## src/rtl/exec_stage_if.sv

```systemverilog
// ID/EX, MEM/WB and EX/MEM signal bundle for the execute stage.
// master drives the ID/EX side, slave is the execute stage.
interface exec_stage_if;
    logic [31:0] id_readData1;
    logic [31:0] id_readData2;
    logic [31:0] id_address;
    logic [31:0] id_pc;
    logic [4:0]  id_rs;
    logic [4:0]  id_rt;
    logic [4:0]  id_rd;
    logic [1:0]  id_aluCtrl;
    logic        id_regDst;
    logic        id_branch;
    logic        id_memRead;
    logic        id_memToReg;
    logic        id_memWrite;
    logic        id_aluSrc;
    logic        id_regWrite;
    logic        id_word;
    logic        id_exception;
    logic [31:0] id_faulty_address;
    logic        wb_regWrite;
    logic [4:0]  wb_destReg;
    logic [31:0] wb_data;
    logic        mem_stall;
    logic        flush;
    logic        stall_exec;
    logic [31:0] exm_aluResult;
    logic [31:0] exm_writeData;
    logic [31:0] exm_pc;
    logic [31:0] exm_faulty_address;
    logic [31:0] exm_branchTarget;
    logic [4:0]  exm_destReg;
    logic        exm_memRead;
    logic        exm_memWrite;
    logic        exm_memToReg;
    logic        exm_regWrite;
    logic        exm_word;
    logic        exm_exception;
    logic        exm_branchTaken;

    modport master (
        output id_readData1, id_readData2, id_address, id_pc,
        output id_rs, id_rt, id_rd, id_aluCtrl,
        output id_regDst, id_branch, id_memRead, id_memToReg,
        output id_memWrite, id_aluSrc, id_regWrite, id_word,
        output id_exception, id_faulty_address,
        output wb_regWrite, wb_destReg, wb_data,
        output mem_stall, flush,
        input  stall_exec,
        input  exm_aluResult, exm_writeData, exm_pc,
        input  exm_faulty_address, exm_branchTarget, exm_destReg,
        input  exm_memRead, exm_memWrite, exm_memToReg,
        input  exm_regWrite, exm_word, exm_exception, exm_branchTaken
    );

    modport slave (
        input  id_readData1, id_readData2, id_address, id_pc,
        input  id_rs, id_rt, id_rd, id_aluCtrl,
        input  id_regDst, id_branch, id_memRead, id_memToReg,
        input  id_memWrite, id_aluSrc, id_regWrite, id_word,
        input  id_exception, id_faulty_address,
        input  wb_regWrite, wb_destReg, wb_data,
        input  mem_stall, flush,
        output stall_exec,
        output exm_aluResult, exm_writeData, exm_pc,
        output exm_faulty_address, exm_branchTarget, exm_destReg,
        output exm_memRead, exm_memWrite, exm_memToReg,
        output exm_regWrite, exm_word, exm_exception, exm_branchTaken
    );
endinterface

```

## src/rtl/exec_stage.sv

```systemverilog
// Execute stage: forwarding, ALU, branch resolution, iterative multiplier.
// Optional macro EX_OVERFLOW_TRAP_EN traps signed ADD/SUB overflow.
module exec_stage #(
    parameter int MUL_BITS_PER_CYCLE = 1
) (
    input  logic         clock,
    input  logic         reset_n,
    exec_stage_if.slave  bus
);
    localparam int N = MUL_BITS_PER_CYCLE;
    localparam int K = 32 / N;
    localparam logic [4:0] LAST = 5'(K - 1);

    localparam logic [1:0] OP_ADD = 2'b00;
    localparam logic [1:0] OP_SUB = 2'b01;
    localparam logic [1:0] OP_AND = 2'b10;
    localparam logic [1:0] OP_MUL = 2'b11;

    typedef enum logic {IDLE, BUSY} state_t;

    typedef struct packed {
        logic [31:0] alu;
        logic [31:0] wdata;
        logic [31:0] pc;
        logic [31:0] faddr;
        logic [31:0] target;
        logic [4:0]  dest;
        logic        mem_read;
        logic        mem_write;
        logic        mem_to_reg;
        logic        reg_write;
        logic        word;
        logic        exc;
        logic        taken;
    } exm_t;

    state_t      state;
    exm_t        exm;
    exm_t        cap;
    logic [31:0] mcand;
    logic [31:0] mplier;
    logic [31:0] acc;
    logic [31:0] acc_nxt;
    logic [31:0] part;
    logic [4:0]  cnt;

    logic        ex_ok;
    logic        a_ex;
    logic        a_wb;
    logic        b_ex;
    logic        b_wb;
    logic [31:0] fwd_a;
    logic [31:0] fwd_b;
    logic [31:0] op_b;
    logic [31:0] sum;
    logic [31:0] diff;
    logic [31:0] alu_res;
    logic [31:0] target;
    logic [4:0]  dest;
    logic        taken;
    logic        mul_go;
    logic        trap;
    logic        exc;
    logic        stall;

    // A load in EX/MEM has no data yet, so it is never a forwarding source.
    assign ex_ok = exm.reg_write && !exm.mem_to_reg;

    assign a_ex = ex_ok && exm.dest == bus.id_rs
               && bus.id_rs != 5'd0;
    assign a_wb = bus.wb_regWrite && bus.wb_destReg == bus.id_rs
               && bus.id_rs != 5'd0;
    assign b_ex = ex_ok && exm.dest == bus.id_rt
               && bus.id_rt != 5'd0;
    assign b_wb = bus.wb_regWrite && bus.wb_destReg == bus.id_rt
               && bus.id_rt != 5'd0;

    assign fwd_a = a_ex ? exm.alu
                 : a_wb ? bus.wb_data
                 : bus.id_readData1;
    assign fwd_b = b_ex ? exm.alu
                 : b_wb ? bus.wb_data
                 : bus.id_readData2;

    assign op_b = bus.id_aluSrc ? bus.id_address : fwd_b;
    assign dest = bus.id_regDst ? bus.id_rd : bus.id_rt;
    assign sum  = fwd_a + op_b;
    assign diff = fwd_a - op_b;

    always_comb begin
        alu_res = '0;
        unique case (bus.id_aluCtrl)
            OP_ADD: alu_res = sum;
            OP_SUB: alu_res = diff;
            OP_AND: alu_res = fwd_a & op_b;
            OP_MUL: alu_res = '0;
        endcase
    end

    assign taken  = bus.id_branch && (fwd_a == fwd_b);
    assign target = bus.id_pc + 32'd4 + (bus.id_address << 2);
    assign mul_go = bus.id_aluCtrl == OP_MUL && !bus.id_exception;

`ifdef EX_OVERFLOW_TRAP_EN
    logic ovf;

    always_comb begin
        ovf = 1'b0;
        if (bus.id_aluCtrl == OP_ADD)
            ovf = fwd_a[31] == op_b[31] && sum[31] != fwd_a[31];
        else if (bus.id_aluCtrl == OP_SUB)
            ovf = fwd_a[31] != op_b[31] && diff[31] != fwd_a[31];
    end

    assign trap = ovf && !bus.id_exception;
`else
    assign trap = 1'b0;
`endif

    assign exc = bus.id_exception || trap;

    // Shift-add: retire N multiplier bits against the shifted multiplicand.
    always_comb begin
        part = '0;
        for (int i = 0; i < N; i++)
            if (mplier[i])
                part = part + (mcand << i);
    end

    assign acc_nxt = acc + part;

    always_comb begin
        cap            = '0;
        cap.alu        = (state == BUSY) ? acc_nxt : alu_res;
        cap.wdata      = fwd_b;
        cap.pc         = bus.id_pc;
        cap.faddr      = trap ? bus.id_pc : bus.id_faulty_address;
        cap.target     = target;
        cap.dest       = dest;
        cap.mem_read   = bus.id_memRead && !exc;
        cap.mem_write  = bus.id_memWrite && !exc;
        cap.mem_to_reg = bus.id_memToReg;
        cap.reg_write  = bus.id_regWrite && !exc;
        cap.word       = bus.id_word;
        cap.exc        = exc;
        cap.taken      = taken && !bus.id_exception;
    end

    always_comb begin
        stall = 1'b0;
        if (bus.flush)
            stall = 1'b0;
        else if (bus.mem_stall)
            stall = 1'b1;
        else if (state == BUSY)
            stall = cnt != LAST;
        else
            stall = mul_go;
    end

    always_ff @(posedge clock) begin
        if (!reset_n) begin
            exm    <= '0;
            state  <= IDLE;
            acc    <= '0;
            cnt    <= '0;
            mcand  <= '0;
            mplier <= '0;
        end else if (bus.flush) begin
            exm   <= '0;
            state <= IDLE;
            acc   <= '0;
            cnt   <= '0;
        end else if (!bus.mem_stall) begin
            unique case (state)
                IDLE: begin
                    if (mul_go) begin
                        exm    <= '0;
                        mcand  <= fwd_a;
                        mplier <= op_b;
                        acc    <= '0;
                        cnt    <= '0;
                        state  <= BUSY;
                    end else begin
                        exm <= cap;
                    end
                end
                BUSY: begin
                    acc    <= acc_nxt;
                    mcand  <= mcand << N;
                    mplier <= mplier >> N;
                    cnt    <= cnt + 5'd1;
                    if (cnt == LAST) begin
                        exm   <= cap;
                        state <= IDLE;
                    end
                end
            endcase
        end
    end

    assign bus.stall_exec         = stall;
    assign bus.exm_aluResult      = exm.alu;
    assign bus.exm_writeData      = exm.wdata;
    assign bus.exm_pc             = exm.pc;
    assign bus.exm_faulty_address = exm.faddr;
    assign bus.exm_branchTarget   = exm.target;
    assign bus.exm_destReg        = exm.dest;
    assign bus.exm_memRead        = exm.mem_read;
    assign bus.exm_memWrite       = exm.mem_write;
    assign bus.exm_memToReg       = exm.mem_to_reg;
    assign bus.exm_regWrite       = exm.reg_write;
    assign bus.exm_word           = exm.word;
    assign bus.exm_exception      = exm.exc;
    assign bus.exm_branchTaken    = exm.taken;
endmodule
```

## src/flat_wrapper.sv

```systemverilog
// flat-port wrapper written by rule: the top's interface ports become plain ports
module exec_stage_flat 
#(
    parameter int MUL_BITS_PER_CYCLE = 1
)
  (clock, reset_n, bus_id_readData1, bus_id_readData2, bus_id_address, bus_id_pc, bus_id_rs, bus_id_rt, bus_id_rd, bus_id_aluCtrl, bus_id_regDst, bus_id_branch, bus_id_memRead, bus_id_memToReg, bus_id_memWrite, bus_id_aluSrc, bus_id_regWrite, bus_id_word, bus_id_exception, bus_id_faulty_address, bus_wb_regWrite, bus_wb_destReg, bus_wb_data, bus_mem_stall, bus_flush, bus_stall_exec, bus_exm_aluResult, bus_exm_writeData, bus_exm_pc, bus_exm_faulty_address, bus_exm_branchTarget, bus_exm_destReg, bus_exm_memRead, bus_exm_memWrite, bus_exm_memToReg, bus_exm_regWrite, bus_exm_word, bus_exm_exception, bus_exm_branchTaken);
  exec_stage_if bus_i ();
  input  logic clock;
  input  logic reset_n;
  input wire logic [$bits(bus_i.id_readData1)-1:0] bus_id_readData1;
  input wire logic [$bits(bus_i.id_readData2)-1:0] bus_id_readData2;
  input wire logic [$bits(bus_i.id_address)-1:0] bus_id_address;
  input wire logic [$bits(bus_i.id_pc)-1:0] bus_id_pc;
  input wire logic [$bits(bus_i.id_rs)-1:0] bus_id_rs;
  input wire logic [$bits(bus_i.id_rt)-1:0] bus_id_rt;
  input wire logic [$bits(bus_i.id_rd)-1:0] bus_id_rd;
  input wire logic [$bits(bus_i.id_aluCtrl)-1:0] bus_id_aluCtrl;
  input wire logic [$bits(bus_i.id_regDst)-1:0] bus_id_regDst;
  input wire logic [$bits(bus_i.id_branch)-1:0] bus_id_branch;
  input wire logic [$bits(bus_i.id_memRead)-1:0] bus_id_memRead;
  input wire logic [$bits(bus_i.id_memToReg)-1:0] bus_id_memToReg;
  input wire logic [$bits(bus_i.id_memWrite)-1:0] bus_id_memWrite;
  input wire logic [$bits(bus_i.id_aluSrc)-1:0] bus_id_aluSrc;
  input wire logic [$bits(bus_i.id_regWrite)-1:0] bus_id_regWrite;
  input wire logic [$bits(bus_i.id_word)-1:0] bus_id_word;
  input wire logic [$bits(bus_i.id_exception)-1:0] bus_id_exception;
  input wire logic [$bits(bus_i.id_faulty_address)-1:0] bus_id_faulty_address;
  input wire logic [$bits(bus_i.wb_regWrite)-1:0] bus_wb_regWrite;
  input wire logic [$bits(bus_i.wb_destReg)-1:0] bus_wb_destReg;
  input wire logic [$bits(bus_i.wb_data)-1:0] bus_wb_data;
  input wire logic [$bits(bus_i.mem_stall)-1:0] bus_mem_stall;
  input wire logic [$bits(bus_i.flush)-1:0] bus_flush;
  output wire logic [$bits(bus_i.stall_exec)-1:0] bus_stall_exec;
  output wire logic [$bits(bus_i.exm_aluResult)-1:0] bus_exm_aluResult;
  output wire logic [$bits(bus_i.exm_writeData)-1:0] bus_exm_writeData;
  output wire logic [$bits(bus_i.exm_pc)-1:0] bus_exm_pc;
  output wire logic [$bits(bus_i.exm_faulty_address)-1:0] bus_exm_faulty_address;
  output wire logic [$bits(bus_i.exm_branchTarget)-1:0] bus_exm_branchTarget;
  output wire logic [$bits(bus_i.exm_destReg)-1:0] bus_exm_destReg;
  output wire logic [$bits(bus_i.exm_memRead)-1:0] bus_exm_memRead;
  output wire logic [$bits(bus_i.exm_memWrite)-1:0] bus_exm_memWrite;
  output wire logic [$bits(bus_i.exm_memToReg)-1:0] bus_exm_memToReg;
  output wire logic [$bits(bus_i.exm_regWrite)-1:0] bus_exm_regWrite;
  output wire logic [$bits(bus_i.exm_word)-1:0] bus_exm_word;
  output wire logic [$bits(bus_i.exm_exception)-1:0] bus_exm_exception;
  output wire logic [$bits(bus_i.exm_branchTaken)-1:0] bus_exm_branchTaken;
  assign bus_i.id_readData1 = bus_id_readData1;
  assign bus_i.id_readData2 = bus_id_readData2;
  assign bus_i.id_address = bus_id_address;
  assign bus_i.id_pc = bus_id_pc;
  assign bus_i.id_rs = bus_id_rs;
  assign bus_i.id_rt = bus_id_rt;
  assign bus_i.id_rd = bus_id_rd;
  assign bus_i.id_aluCtrl = bus_id_aluCtrl;
  assign bus_i.id_regDst = bus_id_regDst;
  assign bus_i.id_branch = bus_id_branch;
  assign bus_i.id_memRead = bus_id_memRead;
  assign bus_i.id_memToReg = bus_id_memToReg;
  assign bus_i.id_memWrite = bus_id_memWrite;
  assign bus_i.id_aluSrc = bus_id_aluSrc;
  assign bus_i.id_regWrite = bus_id_regWrite;
  assign bus_i.id_word = bus_id_word;
  assign bus_i.id_exception = bus_id_exception;
  assign bus_i.id_faulty_address = bus_id_faulty_address;
  assign bus_i.wb_regWrite = bus_wb_regWrite;
  assign bus_i.wb_destReg = bus_wb_destReg;
  assign bus_i.wb_data = bus_wb_data;
  assign bus_i.mem_stall = bus_mem_stall;
  assign bus_i.flush = bus_flush;
  assign bus_stall_exec = bus_i.stall_exec;
  assign bus_exm_aluResult = bus_i.exm_aluResult;
  assign bus_exm_writeData = bus_i.exm_writeData;
  assign bus_exm_pc = bus_i.exm_pc;
  assign bus_exm_faulty_address = bus_i.exm_faulty_address;
  assign bus_exm_branchTarget = bus_i.exm_branchTarget;
  assign bus_exm_destReg = bus_i.exm_destReg;
  assign bus_exm_memRead = bus_i.exm_memRead;
  assign bus_exm_memWrite = bus_i.exm_memWrite;
  assign bus_exm_memToReg = bus_i.exm_memToReg;
  assign bus_exm_regWrite = bus_i.exm_regWrite;
  assign bus_exm_word = bus_i.exm_word;
  assign bus_exm_exception = bus_i.exm_exception;
  assign bus_exm_branchTaken = bus_i.exm_branchTaken;
  exec_stage #(.MUL_BITS_PER_CYCLE(MUL_BITS_PER_CYCLE)) u_core (.clock(clock), .reset_n(reset_n), .bus(bus_i));
endmodule
```

## config.mk

```make
export PLATFORM = ihp-sg13g2
export DESIGN_NAME = exec_stage_flat
export DESIGN_NICKNAME = d
export VERILOG_FILES = /design/src/rtl/exec_stage_if.sv /design/src/rtl/exec_stage.sv /design/src/flat_wrapper.sv
export SDC_FILE = /design/constraint.sdc
export NUM_CORES = 1
export LEC_CHECK = 0
export BUFFER_PORTS_ARGS = -buffer_cell sg13g2_buf_2
export CAP_MARGIN = 20
export CORE_MARGIN = 17
export CORE_UTILIZATION = 47
export DETAILED_ROUTE_END_ITERATION = 12
export PLACE_DENSITY = 0.68
export SLEW_MARGIN = 40
export SYNTH_ARGS = -nofsm -noshare
export SYNTH_HDL_FRONTEND = slang
export SYNTH_SLANG_ARGS = --single-unit
export TNS_END_PERCENT = 10
```

## constraint.sdc

```tcl
create_clock -name clock -period 4.8 [get_ports clock]
set_input_delay 0.48 -clock clock [delete_from_list [all_inputs] [get_ports clock]]
set_output_delay 0.48 -clock clock [all_outputs]
set_load 0.02 [all_outputs]
```

==> results.yml, run 1 <==
cts:
  clockBufferDepth: 3
  h-tree-depth: 3
  clk_latency_ps: 270
  cts.clk_slew.worst_paths_ps: 20
  holdBufCountCts: 0
  cts_buffers: 43
  cts_tree: "done"
  clock-root-buffer: "buf_16"
  clock_sinks: 272
sta:
  finalCritPeriodShare_pct: 92.9
  setup-violations-final: 0
  fin_setup_tns_ps: 0
  slew_headroom_pct: 70.9
  post-route-min-period_ps: 4460
  hold_viol_final: 0
  tightest_slew_ps: 730
  fin_skew_ps: 7.68
  rsz0062_at_grt: "no"
  drv_slew: 0
  fanout_violations: 0
  fmax_mhz: 224
synthesis:
  synth_top_area_cell: "dfrbpq_1"
  ys_ff_latch: 272
  synthFlopType: "dfrbpq_1"
  synthCells: 3044
  netlist.area_leader.share_pct: 33.5
  yosysMostFrequentCell: "nor2_1"
  synth_commonest_cells: "nor2_1 (373), buf_1 (352), dfrbpq_1 (272), nand2_1 (272), a21oi_1 (245)"
  synth_cell_types: 38
  avgSynthCellArea_um2: 13.1
  synth-seq-area-share_pct: 33.5
  synth_area_mm2: 0.0398
  synth_top_cells_by_area: "dfrbpq_1 (33%), nor2_1 (6.8%), buf_1 (6.4%)"
  synth.yosys.warnings: 1
final_layout:
  finalNetCount: 3848
  n_antenna_cell: 0
  area_growth_pct: 16.2
  final_util_pct: 55.5
  multi_input_area_mm2: 0.0226
  drive_gt1_share_pct: 13.4
  fill_cells: 4757
  fin_area_mm2: 0.0463
  regArea_mm2: 0.0133
grt:
  grt_usage_pct: 12.9
  grt_pass1_vias: 22400
  grt_pass1_wl_um: 161000
  grt-ovfl-total: 0
  antenna_found_initial: 0
  grt_max_degree: 9
worst_setup_path:
  arrival_ps: 4600
  cp_max_fo: 8
  critPathTopFamily: "simple AND/OR/NAND/NOR gates"
  rrSetupSlack_ps: 450
  crit_type: "primary input to flop"
  cp.buffers_inverters: 4
  r2r_cells: 24
  cpMaxStageDelayCell: "a221oi_1"
  reg2reg_to: "u_core.bus.exm_aluResult[22]"
  worstSetupStartpointType: "primary input"
  crit_required_ps: 4940
  crit_cells: 26
  rr_startpoint: "u_core.bus.exm_destReg[1]"
  critPathMaxStageDelay_ps: 440
  end_kind: "flop"
worst_hold_path:
  holdPathEnd: "u_core.bus.exm_branchTarget[30]"
  min_path_type: "flop to flop"
  hold_depth: 2
  min-delay-start: "u_core.bus.exm_branchTarget[30]"
die:
  fp.dieArea_mm2: 0.106
  ios: 401
  core-area_mm2: 0.0834
  std_cell_rows: 76
  die-width_um: 325
  die_y_um: 325
  taps: 0
  start_util_pct: 47.8
drt:
  vias_per_cell: 6.26
  wl_metal2_um: 50100
  first_iter_violations: 1405
  wire_per_inst_um: 29.7
  wl_um: 108000
  vias: 22700
  drc: 0
  wl_metal4_um: 6490
  first_pass_iters: 5
  wl_metal3_um: 51100
  antenna_left: 0
run_status:
  outcome: "completed"
placement:
  dp_hpwl_um: 90300
  routabilityCongestion: 0.636
  port_buffers: 400
  dpl-instance-area_mm2: 0.0440
flow_run:
  maxCapViolations: 0
power_and_ir_drop:
  p_leak_nw: 2550
  ir_drop_mv: 3.25
  pwr_density_cell_mw_per_mm2: 139
==> per-stage QoR <==
step	total power, mW	instances	worst slack (ps)	hold WS, ps
5_1_grt	6.63	3624	45.7	312
6_report	6.43	3624	341	291
2_1_floorplan	3.93	3315	682	267
4_1_cts	6.42	3619	323	295
3_5_place_dp	4.20	3570	3.78	288
3_3_place_gp	4.18	3570	184	279
==> how the worst max path moves through the flow <==
| stage | from | endpoint | slack, ps |
|---|---|---|---|
| 2_1_floorplan | bus_id_rt[3] | u_core.bus.exm_aluResult[30] | 680 |
| 3_3_place_gp | bus_id_rt[0] | u_core.bus.exm_aluResult[30] | 180 |
| 3_5_place_dp | bus_id_rt[0] | u_core.bus.exm_aluResult[30] | 4 |
| 4_1_cts | bus_id_rt[0] | u_core.bus.exm_aluResult[30] | 320 |
| 5_1_grt | bus_wb_destReg[4] | u_core.bus.exm_aluResult[31] | 50 |
| 6_report | bus_id_rt[0] | u_core.bus.exm_aluResult[28] | 340 |
==> tightest hold or removal path, stage by stage, from the launching register on <==
cell	delay, ps
dfrbpq_1	180
nand3_1	40
o21ai_1	40
==> metal layers <==
| metal | share of wire [%] | track usage (%) |
|---|---|---|
| Metal5 | 0.14 | 0 |
| Metal4 | 6.0 | 1.18 |
| Metal3 | 47 | 21.8 |
| Metal2 | 46 | 29.6 |
==> kinds of logic after synthesis <==
| family | Yosys count | share of synthesized area, % |
|---|---|---|
| multiplexers | 54 | 2.46 |
| buffers and inverters | 504 | 9.72 |
| flip-flops | 272 | 33.5 |
| AO/OA/AOI/OAI | 794 | 20.4 |
| XOR/XNOR | 237 | 8.64 |
| other | 1 | 0.0182 |
| AND/OR/NAND/NOR | 1182 | 25.3 |
==> area by class of cell <==
type | instances | area share, %
multi-input cells | 2267 | 48.9
flip-flops and latches | 272 | 28.8
repair buffers | 670 | 12.2
clock buffers | 49 | 4.80
tie cells | 272 | 4.26
inverters | 94 | 1.10
==> power breakdown <==
group / switching (mW) / internal, mW / total (mW)
combinational: 0.630 / 0.388 / 1.02
sequential: 0.0330 / 3.15 / 3.18
clock: 0.738 / 1.48 / 2.22
==> cell usage in the layout (no fill, tap or decap), drive strengths merged <==
| master | instances |
|---|---|
| a21o | 62 |
| a21oi | 250 |
| a221oi | 55 |
| a22oi | 198 |
| and2 | 170 |
| and3 | 21 |
| and4 | 10 |
| buf | 719 |
| dfrbpq | 272 |
| inv | 94 |
| mux2 | 54 |
| nand2 | 274 |
| nand2b | 23 |
| nand3 | 82 |
| nand3b | 6 |
| nand4 | 36 |
| nor2 | 374 |
| nor2b | 18 |
| nor3 | 62 |
| nor4 | 50 |
| o21ai | 229 |
| or2 | 40 |
| or3 | 11 |
| or4 | 5 |
| tiehi | 272 |
| xnor2 | 163 |
| xor2 | 74 |
==> flip-flops by register name (all words and copies together) (netlist names) <==
register / flops
u_core.bus.exm_pc: 32
u_core.bus.exm_word: 1
u_core.bus.exm_faulty_address: 32
u_core.bus.exm_branchTaken: 1
u_core.bus.exm_destReg: 5
u_core.bus.exm_aluResult: 32
u_core.acc: 32
u_core.mplier: 32
u_core.bus.exm_memToReg: 1
u_core.bus.exm_branchTarget: 30
u_core.bus.exm_memWrite: 1
u_core.cnt: 5
u_core.bus.exm_exception: 1
u_core.bus.exm_regWrite: 1
u_core.state: 1
u_core.bus.exm_memRead: 1
u_core.bus.exm_writeData: 32
u_core.mcand: 32
==> what timing repair did <==
action | 4_1_cts | 5_1_grt
endpoints found under the setup margin | 0 | 5
resized for setup | 0 | 0
setup buffers | 0 | 5
hold endpoints to repair | 0 | 0
No activity file was read; power rests on OpenSTA's default activity.
==> run 2, diff against run 1 <==
- ABC_AREA: not set -> 1
- PLACE_DENSITY: 0.68 -> 0.69
==> run 2 against run 1 <==
Synthesized cell count is 7.8% lower. Critical path depth is 15 higher. Wire length is 2.5% lower. Die area is 10% lower. Utilization is 3.0 points higher. First-iteration DRC count is 16% higher. Sequential cell count stayed put. Total power is 2.9% lower. Via count is 4.6% lower. Non-clock buffer count is 50 lower. Sequential share of layout area is 2.3 points higher. Area after synthesis is 12% lower.
==> results.yml, run 2 <==
run_status:
  outcome: "completed"
sta:
  finalCritPeriodShare_pct: 91.6
  post-route-min-period_ps: 4400
  fmax_mhz: 227
  slew_headroom_pct: 80.1
  drv_slew: 0
  rsz0062_at_grt: "no"
  setup-violations-final: 0
  fanout_violations: 0
  tightest_slew_ps: 499
  hold_viol_final: 0
  fin_skew_ps: 21.1
  fin_setup_tns_ps: 0
final_layout:
  layout_commonest_cell: "nand2_1"
  area_growth_pct: 21.7
  n_antenna_cell: 0
  instances_no_fill: 3552
  mostFrequentLayoutCells: "nand2_1 (475), buf_2 (400), a21oi_1 (338)"
  finalNetCount: 3776
  drive_gt1_share_pct: 14.8
grt:
  grtUsagemetal4_pct: 0.784
  grt_usage_pct: 14.1
  grt_pass1_wl_um: 154000
  grt-ovfl-total: 0
  grt_pass1_vias: 21200
  grt-busiest-layer: "Metal2"
  grt_max_degree: 9
  metal3_usage_pct: 24.2
  antenna_found_initial: 0
  use_metal2_pct: 32.3
drt:
  wl_um: 105000
  vias_per_cell: 6.09
  wire_per_inst_um: 29.6
  drc: 0
  first_iter_violations: 1629
  antenna_left: 0
  vias: 21600
  first_pass_iters: 5
worst_setup_path:
  end_kind: "flop"
  arrival_ps: 4600
  rr_startpoint: "u_core.bus.exm_regWrite"
  rrSetupSlack_ps: 420
  crit_top_cell: "nand3_1"
  cpMaxStageDelayCell: "nand2_2"
  worstSetupStartpointType: "primary input"
  startpoint: "bus_wb_destReg[1]"
  crit_type: "primary input to flop"
  cp_max_fo: 6
  critPathMaxStageDelay_ps: 210
  crit_required_ps: 5000
die:
  std_cell_rows: 71
  taps: 0
  start_util_pct: 48.1
  fp.dieArea_mm2: 0.0947
  die_y_um: 308
  die-width_um: 308
  core-area_mm2: 0.0733
  ios: 401
cts:
  h-tree-depth: 3
  clk_latency_ps: 340
  clock_sinks: 272
  clockBufferDepth: 3
  holdBufCountCts: 0
  cts.clk_slew.worst_paths_ps: 30
  clock-root-buffer: "buf_8"
  cts_tree: "done"
  cts_buffers: 43
  cts-resized-gates: 0
  cts_setup_buffers: 0
power_and_ir_drop:
  p_switching_mw: 1.39
  p_sw_share_pct: 22.3
  clkPwrFrac_pct: 33.5
  p_int_mw: 4.84
  combPwrFrac_pct: 15.1
  pwr_density_cell_mw_per_mm2: 145
  p_leak_nw: 2090
  ir_drop_mv: 5.20
  pwr-share-seq_pct: 51.4
synthesis:
  synth_commonest_cells: "nand2_1 (475), a21oi_1 (338), inv_1 (298)"
  synth_cell_types: 38
  netlist.area_leader.share_pct: 37.8
  ys_ff_latch: 272
  synth-seq-area-share_pct: 37.8
  synth_top_cells_by_area: "dfrbpq_1 (38%), nand2_1 (9.8%), a21oi_1 (8.7%)"
  synthCells: 2808
  avgSynthCellArea_um2: 12.5
  synthFlopType: "dfrbpq_1"
  synth_top_area_cell: "dfrbpq_1"
  synth_area_mm2: 0.0352
  yosysMostFrequentCell: "nand2_1"
  synth.yosys.warnings: 1
worst_hold_path:
  min-delay-start: "u_core.cnt[2]"
  min_path_type: "flop to flop"
flow_run:
  maxCapViolations: 0
placement:
  post-place-cells: 3503
  dp_hpwl_um: 88900
  port_buffers: 400
  routabilityCongestion: 0.628
-- run 2: cell types whose count changed after synthesis, moves of 78 or more --
cell,change
inv_1,+204
nand2_1,+203
buf_1,-174
and2_1,-153
nor2_1,-148
xnor2_1,-97
a21oi_1,+93
nand2b_1,+81
nand3_1,+78
-- run 2: cell families (layout without fill, tap and decap cells) --
group | after synthesis | in the layout | share of synthesized area (%)
AO/OA/AOI/OAI | 737 | 737 | 20.5
XOR/XNOR | 105 | 105 | 4.33
buffers and inverters | 505 | 978 | 9.39
flip-flops | 272 | 272 | 37.8
multiplexers | 1 | 1 | 0.0515
other | 1 | 272 | 0.0206
AND/OR/NAND/NOR | 1187 | 1187 | 27.9
-- run 2: final timing paths --
path              cells past startpoint                            to
setup / recovery                     41  u_core.bus.exm_aluResult[31]
hold / removal                        2                 u_core.cnt[2]
setup reg to reg                     38  u_core.bus.exm_aluResult[31]
hold reg to reg                       2                 u_core.cnt[2]
-- run 2: layer usage --
metal   up-vias  routed length, um
Metal5        -                 60
Metal3      965              49600
Metal4       17               7100
Metal1    10700                  -
Metal2     9933              48400
-- run 2: area by class of cell --
type	count	area (um^2)
fill	4208	30400
multi-input combinational	2030	18600
sequential	272	13300
timing repair buffer	620	5230
clock buffer	49	2030
tie	272	1970
inverter	309	1740
-- run 2: per-stage QoR --
step	hold WS [ps]	utilization (%)	setup WS, ps	power, mW	instance area, um^2
after floorplan	270	-	944	3.82	37200
after global placement	279	55.7	405	4.13	40900
after detailed placement	287	55.7	254	4.15	40900
after CTS	294	58.5	557	6.21	42900
after global routing	303	58.5	103	6.42	42900
final	294	58.5	401	6.24	42900
-- run 2: critical path, delay by kind of cell --
kind                   cells  cell delay [ps]
AND/OR/NAND/NOR           32             3320
buffers and inverters      4              220
XOR/XNOR                   1              150
AO/OA/AOI/OAI              4              440
-- run 2: power by group through the flow --
stage | combinational, mW | sequential, mW | clock, mW
after floorplan | 0.575 | 3.25 | 0
after global placement | 0.895 | 3.23 | 0
after detailed placement | 0.914 | 3.23 | 0
after CTS | 0.919 | 3.21 | 2.09
after global routing | 1.03 | 3.21 | 2.18
final | 0.943 | 3.21 | 2.09
